$ cat config.mk
export PLATFORM = ihp-sg13g2
export DESIGN_NAME = piccolo128_dec_iter
export DESIGN_NICKNAME = d
export VERILOG_FILES = /design/src/rtl/piccolo128_dec_iter.sv
export SDC_FILE = /design/constraint.sdc
export NUM_CORES = 1
export LEC_CHECK = 0
export BUFFER_PORTS_ARGS = -buffer_cell sg13g2_buf_2
export CAP_MARGIN = 40
export CORE_MARGIN = 20
export CORE_UTILIZATION = 62
export DETAILED_ROUTE_END_ITERATION = 6
export PLACE_DENSITY = 0.86
export SYNTH_ARGS = -nofsm -noshare
export SYNTH_HDL_FRONTEND = slang
export SYNTH_SLANG_ARGS = --single-unit
$ cat constraint.sdc
create_clock -name clk -period 3.1 [get_ports clk]
set_input_delay 0.62 -clock clk [delete_from_list [all_inputs] [get_ports clk]]
set_output_delay 0.62 -clock clk [all_outputs]
set_load 0.02 [all_outputs]
$ cat src/rtl/piccolo128_dec_iter.sv
// Iterative Piccolo-128 decryption core: one of 31 rounds per clock.
// Round keys are picked from the stored master key by round index.
module piccolo128_dec_iter (
    input  logic         clk,
    input  logic         reset,
    input  logic         start,
    input  logic [0:127] keyin,
    input  logic [0:63]  ciphertext,
    output logic [0:63]  plaintext,
    output logic         busy,
    output logic         done
);

    typedef enum logic [1:0] {StIdle, StRun, StDone} state_e;

    state_e       fsm_q;
    logic [4:0]   round_q;
    logic [0:127] key_q;
    logic [0:63]  state_q;

    function automatic logic [3:0] sbox(input logic [3:0] x);
        case (x)
            4'h0: return 4'he;  4'h1: return 4'h4;  4'h2: return 4'hb;  4'h3: return 4'h2;
            4'h4: return 4'h3;  4'h5: return 4'h8;  4'h6: return 4'h0;  4'h7: return 4'h9;
            4'h8: return 4'h1;  4'h9: return 4'ha;  4'ha: return 4'h7;  4'hb: return 4'hf;
            4'hc: return 4'h6;  4'hd: return 4'hc;  4'he: return 4'h5;  default: return 4'hd;
        endcase
    endfunction

    // Multiply by x in GF(2^4) modulo x^4+x+1.
    function automatic logic [3:0] gf2(input logic [3:0] a);
        return {a[2:0], 1'b0} ^ (a[3] ? 4'h3 : 4'h0);
    endfunction

    function automatic logic [15:0] f_fn(input logic [15:0] x);
        logic [3:0] a0, a1, a2, a3, y0, y1, y2, y3;
        a0 = sbox(x[15:12]);
        a1 = sbox(x[11:8]);
        a2 = sbox(x[7:4]);
        a3 = sbox(x[3:0]);
        y0 = gf2(a0) ^ gf2(a1) ^ a1 ^ a2 ^ a3;
        y1 = a0 ^ gf2(a1) ^ gf2(a2) ^ a2 ^ a3;
        y2 = a0 ^ a1 ^ gf2(a2) ^ gf2(a3) ^ a3;
        y3 = gf2(a0) ^ a0 ^ a1 ^ a2 ^ gf2(a3);
        return {sbox(y0), sbox(y1), sbox(y2), sbox(y3)};
    endfunction

    // One application of the schedule's word permutation (k2,k1,k6,k7,k0,k3,k4,k5).
    function automatic logic [2:0] perm_step(input logic [2:0] m);
        case (m)
            3'd0: return 3'd2;  3'd1: return 3'd1;  3'd2: return 3'd6;  3'd3: return 3'd7;
            3'd4: return 3'd0;  3'd5: return 3'd3;  3'd6: return 3'd4;  default: return 3'd5;
        endcase
    endfunction

    // Key word feeding rk_j: position (j+2) mod 8 after floor((j+2)/8) permutations.
    function automatic logic [15:0] key_word(input logic [0:127] k, input logic [5:0] j);
        logic [5:0] jj;
        logic [2:0] idx;
        logic [2:0] n;
        jj  = j + 6'd2;
        idx = jj[2:0];
        n   = jj[5:3];
        for (int t = 0; t < 7; t++) begin
            if (3'(t) < n) idx = perm_step(idx);
        end
        return k[{idx, 4'b0000} +: 16];
    endfunction

    function automatic logic [31:0] con_pair(input logic [4:0] c);
        return {c, 5'd0, c, 2'b00, c, 5'd0, c} ^ 32'h6547a98b;
    endfunction

    logic [15:0] w0, w1, w2, w3, x1n, x3n;
    logic [15:0] rk_a, rk_b, rk0, rk1, wk0_in, wk1_in, wk2, wk3;
    logic [5:0]  ja, jb;
    logic [31:0] con;
    logic [0:63] round_out, final_out;

    always_comb begin
        w0 = state_q[0:15];
        w1 = state_q[16:31];
        w2 = state_q[32:47];
        w3 = state_q[48:63];
        ja = 6'd60 - {round_q, 1'b0};
        jb = ja + 6'd1;
        con  = con_pair(5'd31 - round_q);
        rk_a = key_word(key_q, ja) ^ con[31:16];
        rk_b = key_word(key_q, jb) ^ con[15:0];
        rk0  = round_q[0] ? rk_b : rk_a;
        rk1  = round_q[0] ? rk_a : rk_b;
        x1n  = w1 ^ f_fn(w0) ^ rk0;
        x3n  = w3 ^ f_fn(w2) ^ rk1;
        round_out = {x1n[15:8], x3n[7:0], w2[15:8], w0[7:0],
                     x3n[15:8], x1n[7:0], w0[15:8], w2[7:0]};
        wk0_in = {keyin[64:71], keyin[120:127]};
        wk1_in = {keyin[112:119], keyin[72:79]};
        wk2    = {key_q[0:7], key_q[24:31]};
        wk3    = {key_q[16:23], key_q[8:15]};
        // Last round skips the permutation.
        final_out = {w0 ^ wk2, x1n, w2 ^ wk3, x3n};
    end

    always_ff @(posedge clk or negedge reset) begin
        if (!reset) begin
            fsm_q     <= StIdle;
            round_q   <= '0;
            key_q     <= '0;
            state_q   <= '0;
            plaintext <= '0;
            busy      <= 1'b0;
            done      <= 1'b0;
        end else begin
            unique case (fsm_q)
                StIdle: begin
                    if (start) begin
                        key_q   <= keyin;
                        state_q <= {ciphertext[0:15] ^ wk0_in, ciphertext[16:31],
                                    ciphertext[32:47] ^ wk1_in, ciphertext[48:63]};
                        round_q <= '0;
                        busy    <= 1'b1;
                        fsm_q   <= StRun;
                    end
                end
                StRun: begin
                    if (round_q == 5'd30) begin
                        plaintext <= final_out;
                        busy      <= 1'b0;
                        done      <= 1'b1;
                        round_q   <= '0;
                        fsm_q     <= StDone;
                    end else begin
                        state_q <= round_out;
                        round_q <= round_q + 5'd1;
                    end
                end
                StDone: begin
                    done  <= 1'b0;
                    fsm_q <= StIdle;
                end
                default: fsm_q <= StIdle;
            endcase
        end
    end

endmodule

==> results of run 1 <==
==> registers in the layout, summed over array words and instances (netlist names) <==
name       flops
key_q        128
plaintext     64
state_q       64
round_q        5
fsm_q          2
busy           1
done           1
==> cell families (layout without fill, tap and decap cells) <==
group | after synthesis | count (layout) | synth area share (%)
AND/OR/NAND/NOR | 520 | 520 | 14.1
AO/OA/AOI/OAI | 426 | 426 | 13.4
XOR/XNOR | 265 | 265 | 12.1
flip-flops | 265 | 265 | 40.8
buffers and inverters | 246 | 555 | 7.78
multiplexers | 187 | 187 | 11.8
==> cells in the final DEF, fill, tap and decap left out, drive strengths merged <==
master,n
nor2b,34
nor3,32
dfrbpq,265
and2,40
and3,4
inv,37
nand2,155
and4,7
a22oi,39
xor2,38
buf,518
xnor2,227
nand4,11
or3,5
nor2,91
nand3b,18
mux4,18
a21o,26
nor4,7
a221oi,40
o21ai,207
mux2,169
a21oi,114
or2,20
nand2b,48
nand3,48
==> metal layers <==
| metal | track usage [%] | share of wire, % |
|---|---|---|
| Metal5 | 0 | 0.39 |
| Metal4 | 1.27 | 9.2 |
| Metal3 | 23.8 | 45 |
| Metal2 | 35.9 | 45 |
==> final cells by class <==
type	count	area (µm²)	share of cell area [%]
multi-input combinational	1398	16300	46.1
timing repair buffer	468	3880	10.9
clock buffer	50	2070	5.84
clock inverter	1	5.44	0.0153
sequential	265	13000	36.6
inverter	36	207	0.583
==> metrics by stage <==
step	util [%]	hold slack, ns	cells	setup slack, ns	instance area, µm²
5_1_grt	70.4	0.303	2218	0.00633	35500
3_5_place_dp	66.3	0.280	2167	0.285	33400
6_report	70.4	0.285	2218	0.157	35500
4_1_cts	70.4	0.288	2218	0.197	35500
3_3_place_gp	66.3	0.273	2167	0.326	33400
2_1_floorplan	-	0.272	1909	1.13	31800
==> worst register-to-register path: cells and delay by family (launching register included) <==
family / cells / stage delay [ns]
and+or+nand+nor: 3 / 0.69
AOI/OAI and AO/OA: 3 / 0.52
xor gates and xnor gates: 1 / 0.22
buffers and inverters: 4 / 0.88
DFF: 1 / 0.24
muxes: 1 / 0.25
==> Yosys cell counts (all sizes together) (39+ instances only) <==
cell type | count | area, µm²
o21ai | 207 | 1880
nand3 | 48 | 435
a21oi | 114 | 1030
xnor2 | 227 | 3290
nand2b | 48 | 435
mux2 | 169 | 3070
a22oi | 39 | 423
nand2 | 155 | 1140
and2 | 40 | 363
dfrbpq | 265 | 13000
nor2 | 91 | 689
buf | 209 | 2250
a221oi | 40 | 581
==> worst max-delay path by stage <==
stage / start / end / slack, ns / cells after the start
detailed placement: round_q[1] / state_q[4] / 0.28 / 12
CTS: round_q[1] / state_q[4] / 0.20 / 12
global placement: round_q[1] / state_q[4] / 0.33 / 12
finish: round_q[1] / state_q[4] / 0.16 / 12
floorplan: state_q[12] / state_q[43] / 1.13 / 12
global route: round_q[1] / state_q[4] / 0.006 / 12
==> impl_results.md, run 1 <==
* Outcome: finished, final reports clean
* Die height at 266 µm
* Endpoints failing setup at 0
* Max cap viols at 0
* # DRC at 0
* Most frequent CP cell: buf_1
* Hold Crit Start: plaintext[5]
* Htree depth at 3
* Clk buf depth at 3
* Startpoint Class: register
* Fin. max-slew vios at 0
* Worst Path Required at 3.28 ns
* Final TNS setup at 0 ns
* Max incr delay on CP at 0.41 ns
* Crit path time final at 2.94 ns
* Setup repair after global routing missed its margin: false
* Unique masters post-synth at 36
* TritonCTS clock tree: done
* Crit-path max FO at 8
* Mapped Cells at 1909
* # port buffers at 260
* Critical Path AT at 3.13 ns
* Wire per inst at 37.6 µm
* Reg clk slew, reported paths at 0.03 ns
* Post-synthesis sequential element count at 265
* Layout fillers at 2211
* Path type of the worst min-delay path: register to register
* Core ar. at 50400 µm²
* Final hold vios at 0
* Vias in the first global route at 15200
* Chip width at 266 µm
* RePlAce Congestion at 0.609
* CTS Root Cell: buf_8
* Worst Tran Pin Value at 0.503 ns
* Warnings, synthesis at 1
* 1st-iter DRT viols at 1498
* GRT Total Usage at 14.9%
* Post-synthesis sequential area ratio at 40.8%
* Hold endpoint: plaintext[5]
* Mapped cell area at 31800 µm²
* Ratio of cells with drive above 1 in the final layout at 15.2%
* Crit path max-delay family: buffers and inverters
* Antenna Diode Count at 0
* Num CTS Buffers at 43
* Setup Buffers After CTS at 0
* Cts repair resizes at 0
* CTS Sinks at 265
* IO Count at 261
* Final wirelength at 83300 µm
* Fin nets at 2407
* CTS Hold Buffers Added at 0
* Number of max-fanout violations in the final report at 0
* Skew-Pair Late Insertion Delay at 0.32 ns
* Maximum number of pins on one net before global-route repair at 9
* Tap Cells at 0
* Final setup skew at 0.0173 ns
* Final ANT Viol Nets at 0
* Worst reg2reg setup slack at 0.16 ns
* Main flop type after synthesis: dfrbpq_1
* GR Overflow Total at 0
* Fin crit share at 95.0%
* Vias at 16000
* Routed wl Metal4 at 7690 µm
* Reg2reg path depth at 12
* Critical R2R Capture: state_q[4]
* DR pass1 iterations at 5
* Initial antenna violation count at 0
* Initial Utilization at 63.1%
* Syn Nets at 2104
* Die area at 71000 µm²
* WL Metal2 at 37500 µm
* Mean Syn Cell Area at 16.7 µm²
* Maximum clock rate at 340 MHz
* Area added between synthesis and finish at 11.6%
* Hold Crit Depth at 2
* Routed vias/inst at 7.23
* CP Capture Type: register
* First-pass GRT wire length at 121000 µm
* Worst path cell trace: buf_1 -> nor2b_1 -> buf_1 -> nor3_1 -> nor2_1 -> buf_1 -> buf_1 -> mux4_1 -> a221oi_1 -> xnor2_1 -> o21ai_1 -> o21ai_1
* WP buf/inv at 4
* Crit Path Class: register to register
* Site Rows at 59
* Critical path's slowest cell: nor2_1
* Slew HR at 79.9%
* Metal3 WL at 37800 µm
* FF-to-FF Start: round_q[1]
* DPL Wire Length at 67700 µm
Power of run 1 is not shown: default switching activity piles up to over one toggle a cycle in this logic, so the estimate is an artifact.
==> run 2: changes to the inputs <==
- ABC_AREA: not set -> 1
- PLACE_DENSITY: 0.86 -> 0.87
==> run 2 against run 1 <==
Net effect: maximum frequency is 0.20% higher; global-route usage rose by 0.074 points; die area down 4.8%; critical path type unchanged; hold slack better by 0.0030 ns; core utilization increased by 1.5 points; critical path depth up 7; highest routed layer unchanged; synthesized cell count is 0.16% higher; sequential share of layout area increased by 1.6 points; first-iteration DRC count down 8.8%.
==> impl_results.md, run 2 <==
* Fin. max-slew vios at 0 (unchanged)
* Number of flip-flops in the largest register at 128 (unchanged)
* IO Count at 261 (unchanged)
* Chip width at 260 µm (was 266 µm)
* Syn Nets at 2107 (was 2104)
* # port buffers at 260 (unchanged)
* Path type of the worst min-delay path: register to register (unchanged)
* Initial antenna violation count at 0 (unchanged)
* CP Capture Type: register (unchanged)
* Core ar. at 47400 µm² (was 50400 µm²)
* GRT Total Usage at 15.0% (was 14.9%)
* Num CTS Buffers at 43 (unchanged)
* Endpoints failing setup at 0 (unchanged)
* Worst reg2reg setup slack at 0.16 ns (about the same)
* Max cap viols at 0 (unchanged)
* Maximum clock rate at 340 MHz (about the same)
* Initial Utilization at 63.4% (was 63.1%)
* Commonest non-fill, non-tap cell in the layout: nand2_1 (was dfrbpq_1)
* Critical path startpoint: round_q[4] (was round_q[1])
* Crit path time final at 2.94 ns (about the same)
* Most frequent cells in the layout: nand2_1, dfrbpq_1, buf_2 (was dfrbpq_1, buf_2, xnor2_1)
* Number of max-fanout violations in the final report at 0 (unchanged)
* Mapped cell area at 30000 µm² (was 31800 µm²)
* TritonCTS clock tree: done (unchanged)
* Cell taking the most area after synthesis: dfrbpq_1 (unchanged)
* CTS Sinks at 265 (unchanged)
* Post-synth top area share at 43.3% (was 40.8%)
* Site Rows at 57 (was 59)
* Maximum number of pins on one net before global-route repair at 9 (unchanged)
* Area contributors post-synth: dfrbpq_1, nand2_1, xnor2_1 (was dfrbpq_1, xnor2_1, mux2_1)
* Mean Syn Cell Area at 15.7 µm² (was 16.7 µm²)
* RePlAce Congestion at 0.591 (was 0.609)
* Main flop type after synthesis: dfrbpq_1 (unchanged)
* Crit-path max FO at 8 (unchanged)
* Final hold vios at 0 (unchanged)
* Skew-Pair Late Insertion Delay at 0.31 ns (was 0.32 ns)
* FF-to-FF Start: round_q[4] (was round_q[1])
* Antenna Diode Count at 0 (unchanged)
* Vias at 15300 (was 16000)
* Outcome: finished, final reports clean (unchanged)
* Area added between synthesis and finish at 13.4% (was 11.6%)
* GR Overflow Total at 0 (unchanged)
* Cell with the most instances after synthesis: nand2_1 (was dfrbpq_1)
* Tap Cells at 0 (unchanged)
* Wire per inst at 35.0 µm (was 37.6 µm)
* Regs by FF count: key_q (128), plaintext (64), state_q (64) (unchanged)
* Final wirelength at 79100 µm (was 83300 µm)
* Metal3 WL at 33200 µm (was 37800 µm)
* CTS Hold Buffers Added at 0 (unchanged)
* Setup repair after global routing missed its margin: false (unchanged)
* Warnings, synthesis at 1 (unchanged)
* Final setup skew at 0.00785 ns (was 0.0173 ns)
* Post-synthesis sequential area ratio at 43.3% (was 40.8%)
* Largest reg by FF count: key_q (unchanged)
* DPL Wire Length at 64300 µm (was 67700 µm)
* Mapped Cells at 1912 (was 1909)
* Reg2reg path depth at 19 (was 12)
* Final TNS setup at 0 ns (unchanged)
* Critical R2R Capture: plaintext[27] (was state_q[4])
* Reg clk slew, reported paths at 0.03 ns (about the same)
* Post-synth top cells: nand2_1, dfrbpq_1, xnor2_1, o21ai_1, nand3_1 (was dfrbpq_1, xnor2_1, o21ai_1, mux2_1, nand2_1)
* Startpoint Class: register (unchanged)
* Die height at 260 µm (was 266 µm)
* Unique masters post-synth at 32 (was 36)
* WL Metal2 at 38000 µm (was 37500 µm)
* Ratio of cells with drive above 1 in the final layout at 18.0% (was 15.2%)
* CTS Root Cell: buf_8 (unchanged)
* Hold Crit Depth at 2 (unchanged)
* Crit Path Class: register to register (unchanged)
* Worst Path Required at 3.28 ns (about the same)
* Htree depth at 3 (unchanged)
* Worst Tran Pin Value at 0.514 ns (was 0.503 ns)
* Hold Crit Start: plaintext[43] (was plaintext[5])
* # DRC at 0 (unchanged)
* Critical Path AT at 3.12 ns (was 3.13 ns)
* Slew HR at 79.5% (was 79.9%)
* Fin nets at 2450 (was 2407)
* 1st-iter DRT viols at 1366 (was 1498)
* Fin crit share at 94.8% (was 95.0%)
* Final ANT Viol Nets at 0 (unchanged)
* Clk buf depth at 3 (unchanged)
* Die area at 67600 µm² (was 71000 µm²)
* Post-synthesis sequential element count at 265 (unchanged)
* Vias in the first global route at 14600 (was 15200)
* First-pass GRT wire length at 115000 µm (was 121000 µm)
* DR pass1 iterations at 5 (unchanged)
* Routed vias/inst at 6.77 (was 7.23)
* Routed wl Metal4 at 7680 µm (was 7690 µm)
* Hold endpoint: plaintext[43] (was plaintext[5])
run 2: cell count changes after synthesis, sizes merged, moves of 27 or more:
cell    delta
nand2    +316
nand3     +81
inv       +69
nor2b     -29
a221oi    -39
buf       -76
xnor2     -31
and2      -37
nor2      -36
nor3      -30
mux2      -47
o21ai     -27
xor2      +30
run 2: final cells by class:
type	count	area, µm²
multi-input combinational	1409	14700
fill	2074	13300
sequential	265	13000
timing repair buffer	431	3610
clock buffer	50	2070
inverter	105	631
clock inverter	1	5.44
run 2: per-stage QoR:
step                      std cells  instance area [µm²]  hold WS [ns]  utilization, %  worst slack, ns
after floorplan                1912                30000         0.268               -             1.03
after global placement         2210                32000         0.278            67.5            0.449
after detailed placement       2210                32000         0.282            67.5            0.318
after CTS                      2261                34000         0.291            71.9            0.270
after global routing           2261                34000         0.303            71.9         0.000577
final                          2261                34000         0.288            71.9            0.162
run 2: what timing repair did:
item                       4_1_cts  5_1_grt
setup endpoints to repair        0        1
setup buffers                    0        0
resized for setup                0        0
run 2: worst max-delay path: stages, from the launching register on:
cell and delay, ns:
dfrbpq_1 0.30, nand2_2 0.22, inv_8 0.05, nor2_1 0.04, a21oi_2 0.11, nand3_1 0.18
nand3_1 0.12, nand3_1 0.20, nand2_2 0.09, nand2_2 0.05, xnor2_1 0.21, inv_2 0.17
buf_1 0.22, nand3_1 0.17, nand3_1 0.12, nand3_1 0.16, nand2_1 0.07, nand2_2 0.06
a21oi_1 0.13, nand2b_1 0.12
run 2: how the worst max path moves through the flow:
stage               endpoint  slack (ns)
6_report       plaintext[27]        0.16
5_1_grt        plaintext[27]      0.0006
4_1_cts        plaintext[27]        0.27
3_5_place_dp   plaintext[28]        0.32
3_3_place_gp     state_q[36]        0.45
2_1_floorplan     state_q[8]        1.03
run 2: cells by family after synthesis:
kind of cell           Yosys count  share of synthesized area (%)
buffers and inverters          238                           7.63
multiplexers                   122                           7.38
XOR/XNOR                       264                           12.8
AND/OR/NAND/NOR                697                           18.8
AO/OA/AOI/OAI                  326                           10.2
flip-flops                     265                           43.3
run 2: layer usage:
metal	vias to the layer above	GRT usage, %	share of wire, %
Metal1	7112	-	-
Metal2	7233	37.5	48
Metal3	947	22.1	42
Metal4	19	2.10	9.7
Metal5	-	0	0.25
Power of run 2 is left out for the same reason.
==> run 3: changes to the inputs <==
- CORE_UTILIZATION: 62 -> 53
- PLACE_DENSITY: 0.87 -> 0.79
- clock period: 3.1 -> 2.6 ns (I/O delays scaled with it)
==> run 3 against run 2 <==
Net effect: flip-flop and latch count did not move; sequential share of layout area fell by 0.76 points; final cell count rose by 3.2%; via count fell by 1.4%; die area rose by 14%; non-clock buffer count rose by 72; global-route usage fell by 2.1 points; clock skew rose by 0.0037 ns; worst setup slack got worse by 0.059 ns; critical path type unchanged; largest cell class unchanged.
==> impl_results.md, run 3 (synthesis gave the netlist of run 2 again) <==
* Area added between synthesis and finish at 15.8% (was 13.4%)
* Hold Crit Start: plaintext[44] (was plaintext[43])
* Fin util at 62.4% (was 71.9%)
* Final TNS setup at 0 ns (unchanged)
* Chip width at 278 µm (was 260 µm)
* Crit-path max FO at 6 (was 8)
* Final setup skew at 0.0116 ns (was 0.00785 ns)
* Fin crit share at 96.0% (was 94.8%)
* Fin. max-slew vios at 0 (unchanged)
* CP Capture Type: register (unchanged)
* Slew HR at 75.1% (was 79.5%)
* TritonCTS clock tree: done (unchanged)
* Routed vias/inst at 6.47 (was 6.77)
* Tap Cells at 0 (unchanged)
* Worst reg2reg setup slack at 0.10 ns (was 0.16 ns)
* 1st-iter DRT viols at 1120 (was 1366)
* Path type of the worst min-delay path: register to register (unchanged)
* Fin nets at 2522 (was 2450)
* Critical path startpoint: round_q[2] (was round_q[4])
* Startpoint Class: register (unchanged)
* Wire per inst at 33.4 µm (was 35.0 µm)
* Die area at 77300 µm² (was 67600 µm²)
* Final ANT Viol Nets at 0 (unchanged)
* Final hold vios at 0 (unchanged)
* Outcome: finished, final reports clean (unchanged)
* Ratio of cells with drive above 1 in the final layout at 19.5% (was 18.0%)
* CTS Sinks at 265 (unchanged)
* Regs by FF count: key_q (128), plaintext (64), state_q (64) (unchanged)
* Crit path time final at 2.50 ns (was 2.94 ns)
* DR pass1 iterations at 5 (unchanged)
* CTS Root Cell: buf_8 (unchanged)
* FF-to-FF Start: round_q[2] (was round_q[4])
* IO Count at 261 (unchanged)
* Vias at 15100 (was 15300)
* GR Overflow Total at 0 (unchanged)
* DPL Wire Length at 64400 µm (was 64300 µm)
* CTS Hold Buffers Added at 0 (unchanged)
* Final wirelength at 77800 µm (was 79100 µm)
* Largest reg by FF count: key_q (unchanged)
* # DRC at 0 (unchanged)
* GRT Total Usage at 12.9% (was 15.0%)
* Endpoints failing setup at 0 (unchanged)
* Die height at 278 µm (was 260 µm)
* RePlAce Congestion at 0.565 (was 0.591)
* Crit Path Class: register to register (unchanged)
* Vias in the first global route at 14600 (about the same)
* Layout fillers at 2774 (was 2074)
* Number of flip-flops in the largest register at 128 (unchanged)
* Most frequent cells in the layout: nand2_1, buf_2, dfrbpq_1 (was nand2_1, dfrbpq_1, buf_2)
* Final Instance Area at 34800 µm² (was 34000 µm²)
* Critical Path AT at 2.68 ns (was 3.12 ns)
* Maximum number of pins on one net before global-route repair at 9 (unchanged)
* Worst Path Required at 2.79 ns (was 3.28 ns)
* Initial Utilization at 53.9% (was 63.4%)
* Commonest non-fill, non-tap cell in the layout: nand2_1 (unchanged)
* Worst Tran Pin Value at 0.624 ns (was 0.514 ns)
* Max cap viols at 0 (unchanged)
* Clk buf depth at 3 (unchanged)
* Initial antenna violation count at 0 (unchanged)
* Reg clk slew, reported paths at 0.03 ns (about the same)
* Num CTS Buffers at 43 (unchanged)
* Area post-placement at 32200 µm² (was 32000 µm²)
* # port buffers at 260 (unchanged)
* Core ar. at 55700 µm² (was 47400 µm²)
* Maximum clock rate at 400 MHz (was 340 MHz)
* Worst hold slack at 0.287 ns (was 0.288 ns)
* Antenna Diode Count at 0 (unchanged)
* First-pass GRT wire length at 113000 µm (was 115000 µm)
* Htree depth at 3 (unchanged)
* Number of max-fanout violations in the final report at 0 (unchanged)
* Site Rows at 62 (was 57)
* Skew-Pair Late Insertion Delay at 0.31 ns (about the same)
-- run 3: cell type report --
class | instances | area (µm²) | area share (%)
Clock buffer | 50 | 2070 | 5.96
Multi-Input combinational cell | 1409 | 14800 | 42.5
Sequential cell | 265 | 13000 | 37.4
Clock inverter | 1 | 5.44 | 0.0157
Inverter | 105 | 637 | 1.83
Timing Repair Buffer | 503 | 4280 | 12.3
-- run 3: what timing repair did --
| item | in CTS | in global routing |
|---|---|---|
| hold endpoints to repair | 0 | 0 |
| setup endpoints to repair | 1 | 64 |
| gates resized for setup | 1 | 24 |
| pin swaps | 3 | 30 |
| setup buffers | 4 | 45 |
-- run 3: stage by stage --
| step | cells | setup WS, ns |
|---|---|---|
| 2_1_floorplan | 1912 | 0.535 |
| 3_3_place_gp | 2233 | 0.0990 |
| 3_5_place_dp | 2233 | -0.0277 |
| 4_1_cts | 2288 | 0.00526 |
| 5_1_grt | 2333 | -0.0390 |
| 6_report | 2333 | 0.103 |
-- run 3: metal layers --
| layer | vias to the layer above | track usage, % | wire length [µm] |
|---|---|---|---|
| Metal3 | 762 | 20.5 | 34700 |
| Metal5 | - | 0 | 23 |
| Metal2 | 7082 | 31.7 | 37600 |
| Metal4 | 5 | 0.509 | 5550 |
| Metal1 | 7252 | - | - |
-- run 3: path summary, 6_finish.rpt --
kind,to,cells past startpoint
max,plaintext[52],23
min,plaintext[44],2
max reg2reg,plaintext[52],23
min reg2reg,plaintext[44],2
max in group asynchronous,key_q[97],5
min in group asynchronous,state_q[8],1
-- run 3: critical path, cell delays in order (launching register included) --
cell,delay (ns)
dfrbpq_2,0.22
buf_1,0.09
nand2_2,0.09
nand2_2,0.05
nand2_1,0.06
nand3_1,0.05
nand3_1,0.16
buf_1,0.11
nand3_1,0.06
nand3_1,0.09
buf_4,0.10
nand2_2,0.05
nand2_2,0.06
xnor2_1,0.15
buf_2,0.15
buf_2,0.12
nand3_1,0.13
nand2_1,0.08
nand2_2,0.05
nand3_1,0.08
nand2_1,0.08
nand2_2,0.04
nand3_1,0.17
nor2b_1,0.12
Power of run 3 is left out for the same reason.
